$ cat src/rtl/arm_pkg.sv
// Shared definitions for the ARM pipeline memory stage.
//   mem_state_t      : memory-stage FSM states
//   WAIT_CYCLES_DEF  : default SRAM access length in cycles (legal 1..15)
//   ADDR_BASE_DEF    : byte address mapped to SRAM word 0
//   CNT_W            : width of the wait-state counter
package arm_pkg;

  typedef enum logic [1:0] {
    IDLE   = 2'd0,
    ACCESS = 2'd1,
    DONE   = 2'd2
  } mem_state_t;

  localparam int          WAIT_CYCLES_DEF = 5;
  localparam logic [31:0] ADDR_BASE_DEF   = 32'd1024;
  localparam int          CNT_W           = 4;

endpackage

$ cat src/rtl/sram_wait_counter.sv
// Wait-state counter for SRAM accesses.
// Ports:
//   clk  : clock
//   rst  : synchronous active-high reset, count -> 0
//   clr  : synchronous clear, count -> 0
//   en   : count up by one
//   last : high while count equals WAIT_CYCLES-1
module sram_wait_counter
  import arm_pkg::*;
#(
  parameter int WAIT_CYCLES = WAIT_CYCLES_DEF
) (
  input  logic clk,
  input  logic rst,
  input  logic clr,
  input  logic en,
  output logic last
);

  localparam logic [CNT_W-1:0] LAST_VAL = CNT_W'(WAIT_CYCLES - 1);

  logic [CNT_W-1:0] count;

  always_ff @(posedge clk) begin
    if (rst) begin
      count <= '0;
    end else if (clr) begin
      count <= '0;
    end else if (en) begin
      count <= count + 1'b1;
    end
  end

  assign last = (count == LAST_VAL);

endmodule

$ cat src/rtl/mem_stage.sv
// Memory stage of the five-stage ARM pipeline. Performs one 32-bit access to
// an external single-port SRAM with a fixed number of wait states and stalls
// the upstream pipeline (ready = 0) while the access is in flight.
// Ports:
//   clk, rst              : clock, synchronous active-high reset
//   MEM_R_EN, MEM_W_EN    : load / store request (both high -> store)
//   ALU_result            : byte address
//   Val_Rm                : store data
//   ready                 : 0 freezes the pipeline
//   mem_rdata             : last completed load data
//   sram_addr/wdata/we_n  : SRAM word address, write data, active-low write enable
//   sram_rdata            : SRAM read data
//
// state  | meaning
// IDLE   | waiting for a request; captures address/data/write flag when one is seen
// ACCESS | SRAM driven from captured registers for WAIT_CYCLES cycles
// DONE   | access finished, pipeline released for one cycle
module mem_stage
  import arm_pkg::*;
#(
  parameter logic [31:0] ADDR_BASE   = ADDR_BASE_DEF,
  parameter int          ADDR_W      = 16,
  parameter int          WAIT_CYCLES = WAIT_CYCLES_DEF
) (
  input  logic              clk,
  input  logic              rst,
  input  logic              MEM_R_EN,
  input  logic              MEM_W_EN,
  input  logic [31:0]       ALU_result,
  input  logic [31:0]       Val_Rm,
  output logic              ready,
  output logic [31:0]       mem_rdata,
  output logic [ADDR_W-1:0] sram_addr,
  output logic [31:0]       sram_wdata,
  output logic              sram_we_n,
  input  logic [31:0]       sram_rdata
);

  mem_state_t        state;
  mem_state_t        state_next;
  logic              req;
  logic              cnt_clr;
  logic              cnt_en;
  logic              cnt_last;
  logic [ADDR_W-1:0] word_addr;
  logic [ADDR_W-1:0] addr_q;
  logic [31:0]       wdata_q;
  logic              wr_q;

  assign req = MEM_R_EN | MEM_W_EN;

  // Addresses below the base wrap modulo 2^ADDR_W; byte offset is dropped.
  assign word_addr = ADDR_W'((ALU_result - ADDR_BASE) >> 2);

  sram_wait_counter #(
    .WAIT_CYCLES (WAIT_CYCLES)
  ) u_wait_cnt (
    .clk  (clk),
    .rst  (rst),
    .clr  (cnt_clr),
    .en   (cnt_en),
    .last (cnt_last)
  );

  always_ff @(posedge clk) begin
    if (rst) begin
      state <= IDLE;
    end else begin
      state <= state_next;
    end
  end

  always_comb begin
    state_next = state;
    case (state)
      IDLE:    if (req) state_next = ACCESS;
      ACCESS:  if (cnt_last) state_next = DONE;
      DONE:    state_next = IDLE;
      default: state_next = IDLE;
    endcase
  end

  always_comb begin
    ready     = 1'b0;
    sram_we_n = 1'b1;
    cnt_clr   = 1'b0;
    cnt_en    = 1'b0;
    case (state)
      IDLE: begin
        ready   = ~req;
        cnt_clr = 1'b1;
      end
      ACCESS: begin
        sram_we_n = ~wr_q;
        cnt_en    = 1'b1;
      end
      DONE:    ready = 1'b1;
      default: ready = 1'b1;
    endcase
    if (rst) ready = 1'b1;
  end

  // Captured request drives the SRAM so upstream changes during ACCESS are harmless.
  always_ff @(posedge clk) begin
    if (rst) begin
      addr_q    <= '0;
      wdata_q   <= '0;
      wr_q      <= 1'b0;
      mem_rdata <= '0;
    end else begin
      if (state == IDLE && req) begin
        addr_q  <= word_addr;
        wdata_q <= Val_Rm;
        wr_q    <= MEM_W_EN;
      end
      if (state == ACCESS && cnt_last && !wr_q) begin
        mem_rdata <= sram_rdata;
      end
    end
  end

  assign sram_addr  = addr_q;
  assign sram_wdata = wdata_q;

endmodule
$ cat config.mk
export PLATFORM = asap7
export DESIGN_NAME = mem_stage
export DESIGN_NICKNAME = d
export VERILOG_FILES = /design/src/rtl/arm_pkg.sv /design/src/rtl/sram_wait_counter.sv /design/src/rtl/mem_stage.sv
export SDC_FILE = /design/constraint.sdc
export NUM_CORES = 1
export LEC_CHECK = 0
export BUFFER_PORTS_ARGS = -buffer_cell BUFx4_ASAP7_75t_R
export CAP_MARGIN = 20
export CORE_MARGIN = 0.5
export CORE_UTILIZATION = 30
export CORNER = TC
export CTS_CLUSTER_SIZE = 28
export DETAILED_ROUTE_END_ITERATION = 10
export GPL_ROUTABILITY_DRIVEN = 0
export MAX_ROUTING_LAYER = M5
export PLACE_DENSITY = 0.66
export SLEW_MARGIN = 30
export SYNTH_ARGS = -nofsm -noshare
export SYNTH_HDL_FRONTEND = slang
export SYNTH_SLANG_ARGS = --single-unit
$ cat constraint.sdc
# times in ps, capacitances in fF
create_clock -name clk -period 526 [get_ports clk]
set_clock_uncertainty 5 [all_clocks]
set_input_delay 26.3 -clock clk [delete_from_list [all_inputs] [get_ports clk]]
set_output_delay 26.3 -clock clk [all_outputs]
set_load 1 [all_outputs]
-- Word level (Yosys, flattened, before mapping)
Index checks and enable logic that the tools add are counted.
- output and inout bits: 82
- input port bits: 100
- word-level logic and storage cells: 30
- bits in registers: 87
- bitwise logic cells: 3
- reduce and logical (&&, ||, !) cells: 7
- equality and inequality tests: 4
- $add $sub $neg: 2
- multiplexer cells: 8
- operator list (cell ; count):
    18-bit by 11-bit subtractor with 18-bit output, second input constant ; 1
    4-bit by 1-bit adder with 4-bit output, second input constant ; 1
    4-bit by 3-bit == test with 1-bit output, second input constant ; 1
    1-bit two-way mux ; 4
    2-bit two-way mux ; 2
    2-bit inequality test, second input constant ; 2
    2-bit case mux with 2 select lines ; 1
    1-bit logical AND ; 3
    2-bit by 1-bit == test with 1-bit output, second input constant ; 1
    2-bit zero test ; 1
    1-bit NOT ; 2
    1-bit case mux with 2 select lines ; 1
    2-bit AND reduction ; 1
    2-bit OR reduction ; 1
    1-bit zero test ; 1
    1-bit OR ; 1

-- Depth between registers and ports, before layout
Gate-level depths: netlist of run 1.
- depth in word-level cells: 4
- gate-level depth with buffers: 6

-- Cells and area by module
Synthesis of run 1 repeated with hierarchy kept, for this count alone.
- cells, all modules: 446
- area, all modules: 58.014 µm²
- modules (own cells, without submodules) (module ; times used ; area each (µm²) ; seq. area each (µm²) ; cells each):
    mem_stage ; 1 ; 54.835 ; 24.203 ; 423
    sram_wait_counter ; 1 ; 3.178 ; 1.166 ; 23

-- Least setup slack after synthesis of run 1
Ideal clock, no wire load.
- path type: reg-to-reg
- start: register state[0]
- end: register mem_rdata[6]
- arrival: 213.7 ps
- slack: 287.2 ps
- path buffers: 1
- clock period less this slack: 238.8 ps
- required time: 500.9 ps
- setup time: 20.1 ps
- stages on the path, launching flop included: 6
- cell sequence: DFFHQNx1 > INVx2 > AND5x2 > BUFx3 > AO21x1 > OA211x2
- cells in the longest elaborated chain, start to end: 3
- ends and longest elaborated chain (what ; line ; RTL):
    from (decl) ; mem_stage.sv:39 ; mem_state_t state;
    from (signal assigned) ; mem_stage.sv:69 ; state <= state_next;
    2-bit by 1-bit == test with 1-bit output ; mem_stage.sv:116 ; if (state == ACCESS && cnt_last && !wr_q) begin
    1-bit logical AND (2 in series) ; mem_stage.sv:116 ;
    to (signal assigned) ; mem_stage.sv:117 ; mem_rdata <= sram_rdata;
    to (decl) ; mem_stage.sv:32 ; output logic [31:0] mem_rdata,
Every way passes these cells.
A chain may end at the register's enable or synchronous reset.

-- Worst setup path after layout of run 1
- start: register state[0]
- end: register mem_rdata[27]
Same word-level chain as after synthesis.

==> results of run 1 <==
==> worst max path at each step <==
| stage | endpoint |
|---|---|
| final | mem_rdata[27] |
| after floorplan | mem_rdata[6] |
| after global placement | mem_rdata[13] |
| after global routing | mem_rdata[18] |
| after CTS | mem_rdata[22] |
| after detailed placement | mem_rdata[11] |
==> cell usage after synthesis (all sizes together) <==
cell,number
DFFHQN,87
OAI21,2
XOR2,2
AND2,7
AOI21,2
NOR2,2
OR3,5
AND4,2
AO21,35
INV,86
OA211,74
XNOR2,6
AOI211,2
OR2,40
BUF,29
NAND2,5
NOR3,1
OR4,2
OA21,9
AND3,3
AND5,2
==> critical path, stage by stage (launching register included) <==
cell and delay (ps):
DFFHQNx1 69, INVx2 26, AND5x2 95, NAND2x2 72, OA211x2 56
==> layer usage <==
layer	share of wire	vias to the layer above	routed length [um]
M1	-	1695	-
M2	0.41	2116	486
M3	0.42	282	501
M4	0.10	96	119
M5	0.060	0	71
M6	0	0	0
M7	0	-	0
==> through the flow <==
step	std cells	util
6_report	692	0.440
5_1_grt	692	0.440
4_1_cts	689	0.436
3_5_place_dp	637	0.411
3_3_place_gp	637	0.411
2_1_floorplan	403	-
==> flip-flops by register name, summed over array words and instances, names as in the netlist <==
name,flops
state,2
wr_q,1
sram_wdata,32
mem_rdata,32
sram_addr,16
u_wait_cnt.count,4
==> area by class of cell <==
class                      instances  area (um^2)
tap                               96         2.80
clock buffer                      14         1.50
timing repair buffer             206         20.2
multi-input combinational        201         21.2
fill                             804         95.7
inverter                          86         3.79
clock inverter                     2        0.146
sequential                        87         25.4
==> cells in the final DEF (no fill, tap or decap) <==
cell / instances
BUFx3: 2
AO21x1: 35
AND5x2: 1
OR4x1: 2
NOR3x1: 1
BUFx10: 1
BUFx12f: 2
OAI21x1: 2
AND5x1: 1
OR2x2: 40
INVx1: 84
NAND2x1: 4
INVx2: 2
AND4x1: 2
OA21x2: 9
AOI21x1: 2
XOR2x2: 2
OR3x1: 5
BUFx2: 39
AND2x4: 1
INVx3: 2
AND2x2: 6
OA211x2: 74
DFFHQNx1: 87
XNOR2x1: 1
NOR2x1: 2
BUFx4f: 2
AND3x1: 3
NAND2x2: 1
XNOR2x2: 5
AOI211x1: 2
BUFx4: 174
==> power by group through the flow <==
stage | clock network (mW) | logic, mW | registers, mW
2_1_floorplan | 0 | 0.0468 | 0.220
3_3_place_gp | 0 | 0.0829 | 0.221
3_5_place_dp | 0 | 0.0834 | 0.221
4_1_cts | 0.119 | 0.0884 | 0.213
5_1_grt | 0.124 | 0.0932 | 0.213
6_report | 0.116 | 0.0886 | 0.213
==> kinds of logic (layout without fill, tap and decap cells) <==
group / after synthesis / count (layout)
DFF: 87 / 87
and+or+nand+nor: 69 / 69
buffers and inverters: 115 / 308
AOI/OAI and AO/OA: 124 / 124
xor gates and xnor gates: 8 / 8
==> summary.md, run 1 <==
| Metric | Value |
|---|---|
| Placed cell areas | `70.2 um^2` |
| Net Sw Frac | `0.245` |
| Worst vdd ir | `1.27 mV` |
| Vias in the first global route | `4291` |
| Post-route ant nets | `0` |
| Clock share of power | `0.278` |
| Design Area, Final | `75.1 um^2` |
| CTS tree | `done` |
| Fraction of layout instances using a drive strength above 1 | `0.609` |
| WHS Endpoint | `wr_q` |
| Maxcap violations | `0` |
| First-pass GRT wire length | `1960 um` |
| Reg power frac | `0.510` |
| Crit path launch | `state[0]` |
| R2r setup slk | `192 ps` |
| Drt drc | `0` |
| Post_cts resized | `0` |
| Gr usage total | `0.0951` |
| Final HPWL DP | `817 um` |
| WHS | `5.33 ps` |
| Final wirelength | `1180 um` |
| Cell Rows | `48` |
| Reg2reg end | `mem_rdata[27]` |
| Starting Density | `0.309` |
| Main combinational cell family by area after synthesis | `compound AO/OA/AOI/OAI gates` |
| Yosys reg bits | `87` |
| P_int | `0.315 mW` |
| Layout area overhead | `42.1%` |
| Gr busiest metal | `M2` |
| Number of iterations in the first detailed-routing pass | `3` |
| FF-to-FF path depth | `4` |
| Nets | `691` |
| Required time worst endpoint | `580 ps` |
| Ports | `182` |
| Total number of vias | `4189` |
| Largest net degree at the start of global routing | `81` |
| Synth top area share | `0.480` |
| Crit Path Class | `flop to flop` |
| Pins Over Slew Limit | `0` |
| Place WS | `194 ps` |
| Cells on Worst Hold Path | `4` |
| Final setup vio count | `0` |
| Total gr overflow | `0` |
| Yosys warning count | `1` |
| Tcrit/Tclk final | `0.636` |
| Fmax | `2990 MHz` |
| Post-synthesis adder-cell area fraction | `0` |
| Hold Fails Final Rpt | `0` |
| Synthesized Nets | `503` |
| H-tree depth | `3` |
| Ranking of synthesized cells by area | `DFFHQNx1, OA211x2, INVx1` |
| PwrDens | `5560 nW/um^2` |
| Area leader, netlist | `DFFHQNx1` |
| Worst Hold Launch | `MEM_W_EN` |
| Postcts setup bufs | `0` |
| Sw power | `0.102 mW` |
| Final WS setup | `192 ps` |
| Leakage power | `76.5 nW` |
| Drt wl/cell | `1.70 um` |
| Initial detailed-routing violation count | `84` |
| Clk root buf | `BUFx4` |
| Hold Buf Count CTS | `36` |
| Total power | `0.417 mW` |
| GRT M3 Usage | `0.130` |
| Reg clk slew, reported paths | `27 ps` |
| Worst-Margin Slew | `182 ps` |
| DIE HEIGHT | `14.3 um` |
| Input/output buffers | `165` |
| Clock Path Buffers | `2` |
| Startpoint Class | `flop` |
| Slew Limit Headroom | `0.430` |
| Gate power share | `0.212` |
| Crit end category | `flop` |
| XOR/XNOR Fraction of Synth Area | `0.0246` |
| Core area | `171 um^2` |
| Syn Area/Cell | `0.131 um^2` |
| M4 usage | `0.0377` |
| GR M2 Demand/Resource | `0.161` |
| Die Area | `204 um^2` |
| Die W | `14.3 um` |
| Setup_tns | `0 ps` |
| Hold Crit Class | `input port to flop` |
| CTS buffer count | `9` |
| Total clock sinks | `87` |
| CP Max Fanout | `34` |
| Worst path arrival time | `388 ps` |
| DR vias/cell | `6.05` |
| Tmin final | `334 ps` |
| Compound-Gate Fraction of Synth Area | `0.254` |
| Clock Latency Late Sink | `65 ps` |
| Part of the Yosys area used for sequential elements | `0.480` |
| Status | `completed` |
| Worst r2r src | `state[0]` |
| Synth unique cells | `29` |
| RSZ-0062 raised after global routing | `no` |
| Mapped Area | `52.8 um^2` |
| Post-Synthesis Cells | `403` |
| Antenna diode count | `0` |
| Post-synthesis simple-gate area fraction | `0.123` |
(Power assumes the default switching activity.)
==> inputs of run 2 (changes only) <==
Settings changed: ABC_AREA set to 1.
Clock period 526 ps to 290 ps, I/O delays scaled along.
==> run 2 against run 1 <==
Final cell count increased by 34%. Combinational power increased to 2.7 times the previous value. Utilization increased by 3.2 points. Critical path depth increased by 2. Worst setup slack got worse by 180 ps. Clock power increased by 120%. Register-to-register slack got worse by 180 ps. Final area increased by 29%. Total power increased by 110%. Wire length increased by 27%. Critical endpoint is now mem_rdata[30]. Largest power group unchanged. Highest routed layer unchanged.
==> summary.md, run 2 <==
| Metric | Value |
|---|---|
| Clock Path Buffers | `2 (unchanged)` |
| P_int | `0.632 mW (was 0.315 mW)` |
| WHS | `3.97 ps (was 5.33 ps)` |
| Count leader, synth | `INVx1 (was DFFHQNx1)` |
| Gr usage total | `0.0982 (was 0.0951)` |
| Largest net degree at the start of global routing | `49 (was 81)` |
| Reg2reg end | `mem_rdata[30] (was mem_rdata[27])` |
| Most frequent cells in the layout | `BUFx2, BUFx4, INVx1, OA21x2, DFFHQNx1 (was BUFx4, DFFHQNx1, INVx1, OA211x2, OR2x2)` |
| Final std cells w/o fill | `926 (was 692)` |
| Worst Hold Launch | `Val_Rm[7] (was MEM_W_EN)` |
| Tmin final | `276 ps (was 334 ps)` |
| DR vias/cell | `5.64 (was 6.05)` |
| Total gr overflow | `0 (unchanged)` |
| Worst vdd ir | `2.91 mV (was 1.27 mV)` |
| Status | `completed (unchanged)` |
| Initial detailed-routing violation count | `73 (was 84)` |
| Yosys warning count | `1 (unchanged)` |
| FF-to-FF path depth | `6 (was 4)` |
| Final setup vio count | `0 (unchanged)` |
| Post-route ant nets | `0 (unchanged)` |
| CTS tree | `done (unchanged)` |
| Post-synthesis async set-or-reset flop share | `0 (unchanged)` |
| First-pass GRT wire length | `2300 um (was 1960 um)` |
| Placed cell areas | `80.2 um^2 (was 70.2 um^2)` |
| Required time worst endpoint | `349 ps (was 580 ps)` |
| Slew Limit Headroom | `0.679 (was 0.430)` |
| Setup_tns | `0 ps (unchanged)` |
| Synth top cells by count | `INVx1, OA21x2, DFFHQNx1, AOI21x1, OAI21x1 (was DFFHQNx1, INVx1, OA211x2, OR2x2, AO21x1)` |
| Sw power | `0.248 mW (was 0.102 mW)` |
| Design Area, Final | `96.7 um^2 (was 75.1 um^2)` |
| Hold Crit Class | `input port to flop (unchanged)` |
| Post-synth top flop | `DFFHQNx1 (unchanged)` |
| Ports | `182 (unchanged)` |
| H-tree depth | `3 (unchanged)` |
| Worst r2r src | `state[1] (was state[0])` |
| Nets | `915 (was 691)` |
| Wire length on M2 | `557 um (was 486 um)` |
| Pins Over Slew Limit | `0 (unchanged)` |
| Net Sw Frac | `0.282 (was 0.245)` |
| Starting Density | `0.303 (was 0.309)` |
| M4 Wirelength | `160 um (was 119 um)` |
| Synthesized Nets | `566 (was 503)` |
| Core area | `205 um^2 (was 171 um^2)` |
| Total power | `0.880 mW (was 0.417 mW)` |
| Part of the Yosys area used for sequential elements | `0.409 (was 0.480)` |
| Worst path arrival time | `336 ps (was 388 ps)` |
| M3 WL | `735 um (was 501 um)` |
| Place WS | `28.0 ps (was 194 ps)` |
| CTS buffer count | `9 (unchanged)` |
| Hold Fails Final Rpt | `0 (unchanged)` |
| Clock share of power | `0.292 (was 0.278)` |
| Final WS setup | `13.8 ps (was 192 ps)` |
| DIE HEIGHT | `15.4 um (was 14.3 um)` |
| Leakage power | `93.2 nW (was 76.5 nW)` |
| Antenna diode count | `0 (unchanged)` |
| Ranking of synthesized cells by area | `DFFHQNx1, OA21x2, NAND3x1 (was DFFHQNx1, OA211x2, INVx1)` |
| Final HPWL DP | `1020 um (was 817 um)` |
| Area leader, netlist | `DFFHQNx1 (unchanged)` |
| Die W | `15.4 um (was 14.3 um)` |
| Reg power frac | `0.440 (was 0.510)` |
| Yosys reg bits | `87 (unchanged)` |
| Reg clk slew, reported paths | `29 ps (was 27 ps)` |
| CP Max Fanout | `19 (was 34)` |
| RSZ-0062 raised after global routing | `no (unchanged)` |
| Crit end category | `flop (unchanged)` |
| Tcrit/Tclk final | `0.953 (was 0.636)` |
| Number of iterations in the first detailed-routing pass | `3 (unchanged)` |
| Clk root buf | `BUFx4 (unchanged)` |
| Synth unique cells | `25 (was 29)` |
| Cell Rows | `53 (was 48)` |
| R2r setup slk | `14 ps (was 192 ps)` |
| Final core utilization | `0.472 (was 0.440)` |
| Worst-Margin Slew | `103 ps (was 182 ps)` |
| Mapped Area | `62.1 um^2 (was 52.8 um^2)` |
| Worst Setup EP | `mem_rdata[30] (was mem_rdata[27])` |
| Total number of vias | `5224 (was 4189)` |
| Gate power share | `0.268 (was 0.212)` |
| Total clock sinks | `87 (unchanged)` |
| Input/output buffers | `165 (unchanged)` |
| Crit path launch | `state[1] (was state[0])` |
| Final wirelength | `1500 um (was 1180 um)` |
| Startpoint Class | `flop (unchanged)` |
| Syn Area/Cell | `0.133 um^2 (was 0.131 um^2)` |
| Post_cts resized | `0 (unchanged)` |
| Commonest non-fill, non-tap cell in the layout | `BUFx2 (was BUFx4)` |
| Layout area overhead | `55.7% (was 42.1%)` |
| PwrDens | `9100 nW/um^2 (was 5560 nW/um^2)` |
| Synth top area share | `0.409 (was 0.480)` |
| Post-Synthesis Cells | `466 (was 403)` |
| Drt drc | `0 (unchanged)` |
| Clock Latency Late Sink | `67 ps (was 65 ps)` |
| Fmax | `3620 MHz (was 2990 MHz)` |
| Fraction of layout instances using a drive strength above 1 | `0.604 (was 0.609)` |
| Maxcap violations | `0 (unchanged)` |
| Drt wl/cell | `1.62 um (was 1.70 um)` |
| Die Area | `237 um^2 (was 204 um^2)` |
| Vias in the first global route | `5105 (was 4291)` |
| Crit Path Class | `flop to flop (unchanged)` |
| Post-placement cell count | `718 (was 637)` |
run 2: cell count changes after synthesis, sizes merged, moves of 5 or more:
cell / before / now
OA21: 9 / 88
OA211: 74 / 0
OR2: 40 / 0
AOI21: 2 / 39
OAI21: 2 / 38
NAND3: 0 / 32
AO21: 35 / 9
NOR2: 2 / 17
INV: 86 / 96
NAND2: 5 / 14
OR3: 5 / 0
run 2: worst max-delay path: stages (launching register included):
cell	delay, ps
DFFHQNx1	86
NAND2x2	38
NOR2x2	25
BUFx3	46
NAND3x1	37
AOI21x1	13
BUFx2	22
run 2: worst min-delay path by stage:
stage | end | slack (ps) | cells past startpoint
floorplan | sram_addr[12] | 12 | 2
global placement | sram_addr[12] | 40 | 3
detailed placement | sram_addr[12] | 41 | 3
CTS | mem_rdata[11] | -28 | 3
global route | sram_addr[0] | -0.08 | 4
finish | sram_wdata[7] | 4 | 4
run 2: repair_timing:
item,CTS,global route
setup buffers,0,0
endpoints found under the hold margin,80,41
hold buffers,149,43
run 2: routing by layer:
layer,up-vias,share of wire,track usage
M1,2180,-,-
M2,2696,0.37,0.161
M3,279,0.49,0.154
M4,69,0.11,0.0370
M5,0,0.033,0.0162
M6,0,0,-
M7,-,0,-
run 2: area by class of cell:
cell class	instances	area, um^2
sequential	87	25.4
timing repair buffer	371	32.5
tap	106	3.09
fill	896	108
clock buffer	11	1.56
inverter	96	4.33
multi-input combinational	250	28.8
clock inverter	5	0.948
run 2: power groups by stage:
stage | Clock, mW | Combinational, mW | Sequential (mW)
6_report | 0.257 | 0.236 | 0.387
5_1_grt | 0.271 | 0.246 | 0.388
4_1_cts | 0.261 | 0.227 | 0.387
3_5_place_dp | 0 | 0.194 | 0.402
3_3_place_gp | 0 | 0.192 | 0.402
2_1_floorplan | 0 | 0.126 | 0.402
run 2: cell families after synthesis:
family	synth area share
AND/OR/NAND/NOR	0.152
AO/OA/AOI/OAI	0.302
flip-flops	0.409
buffers and inverters	0.127
XOR/XNOR	0.0103
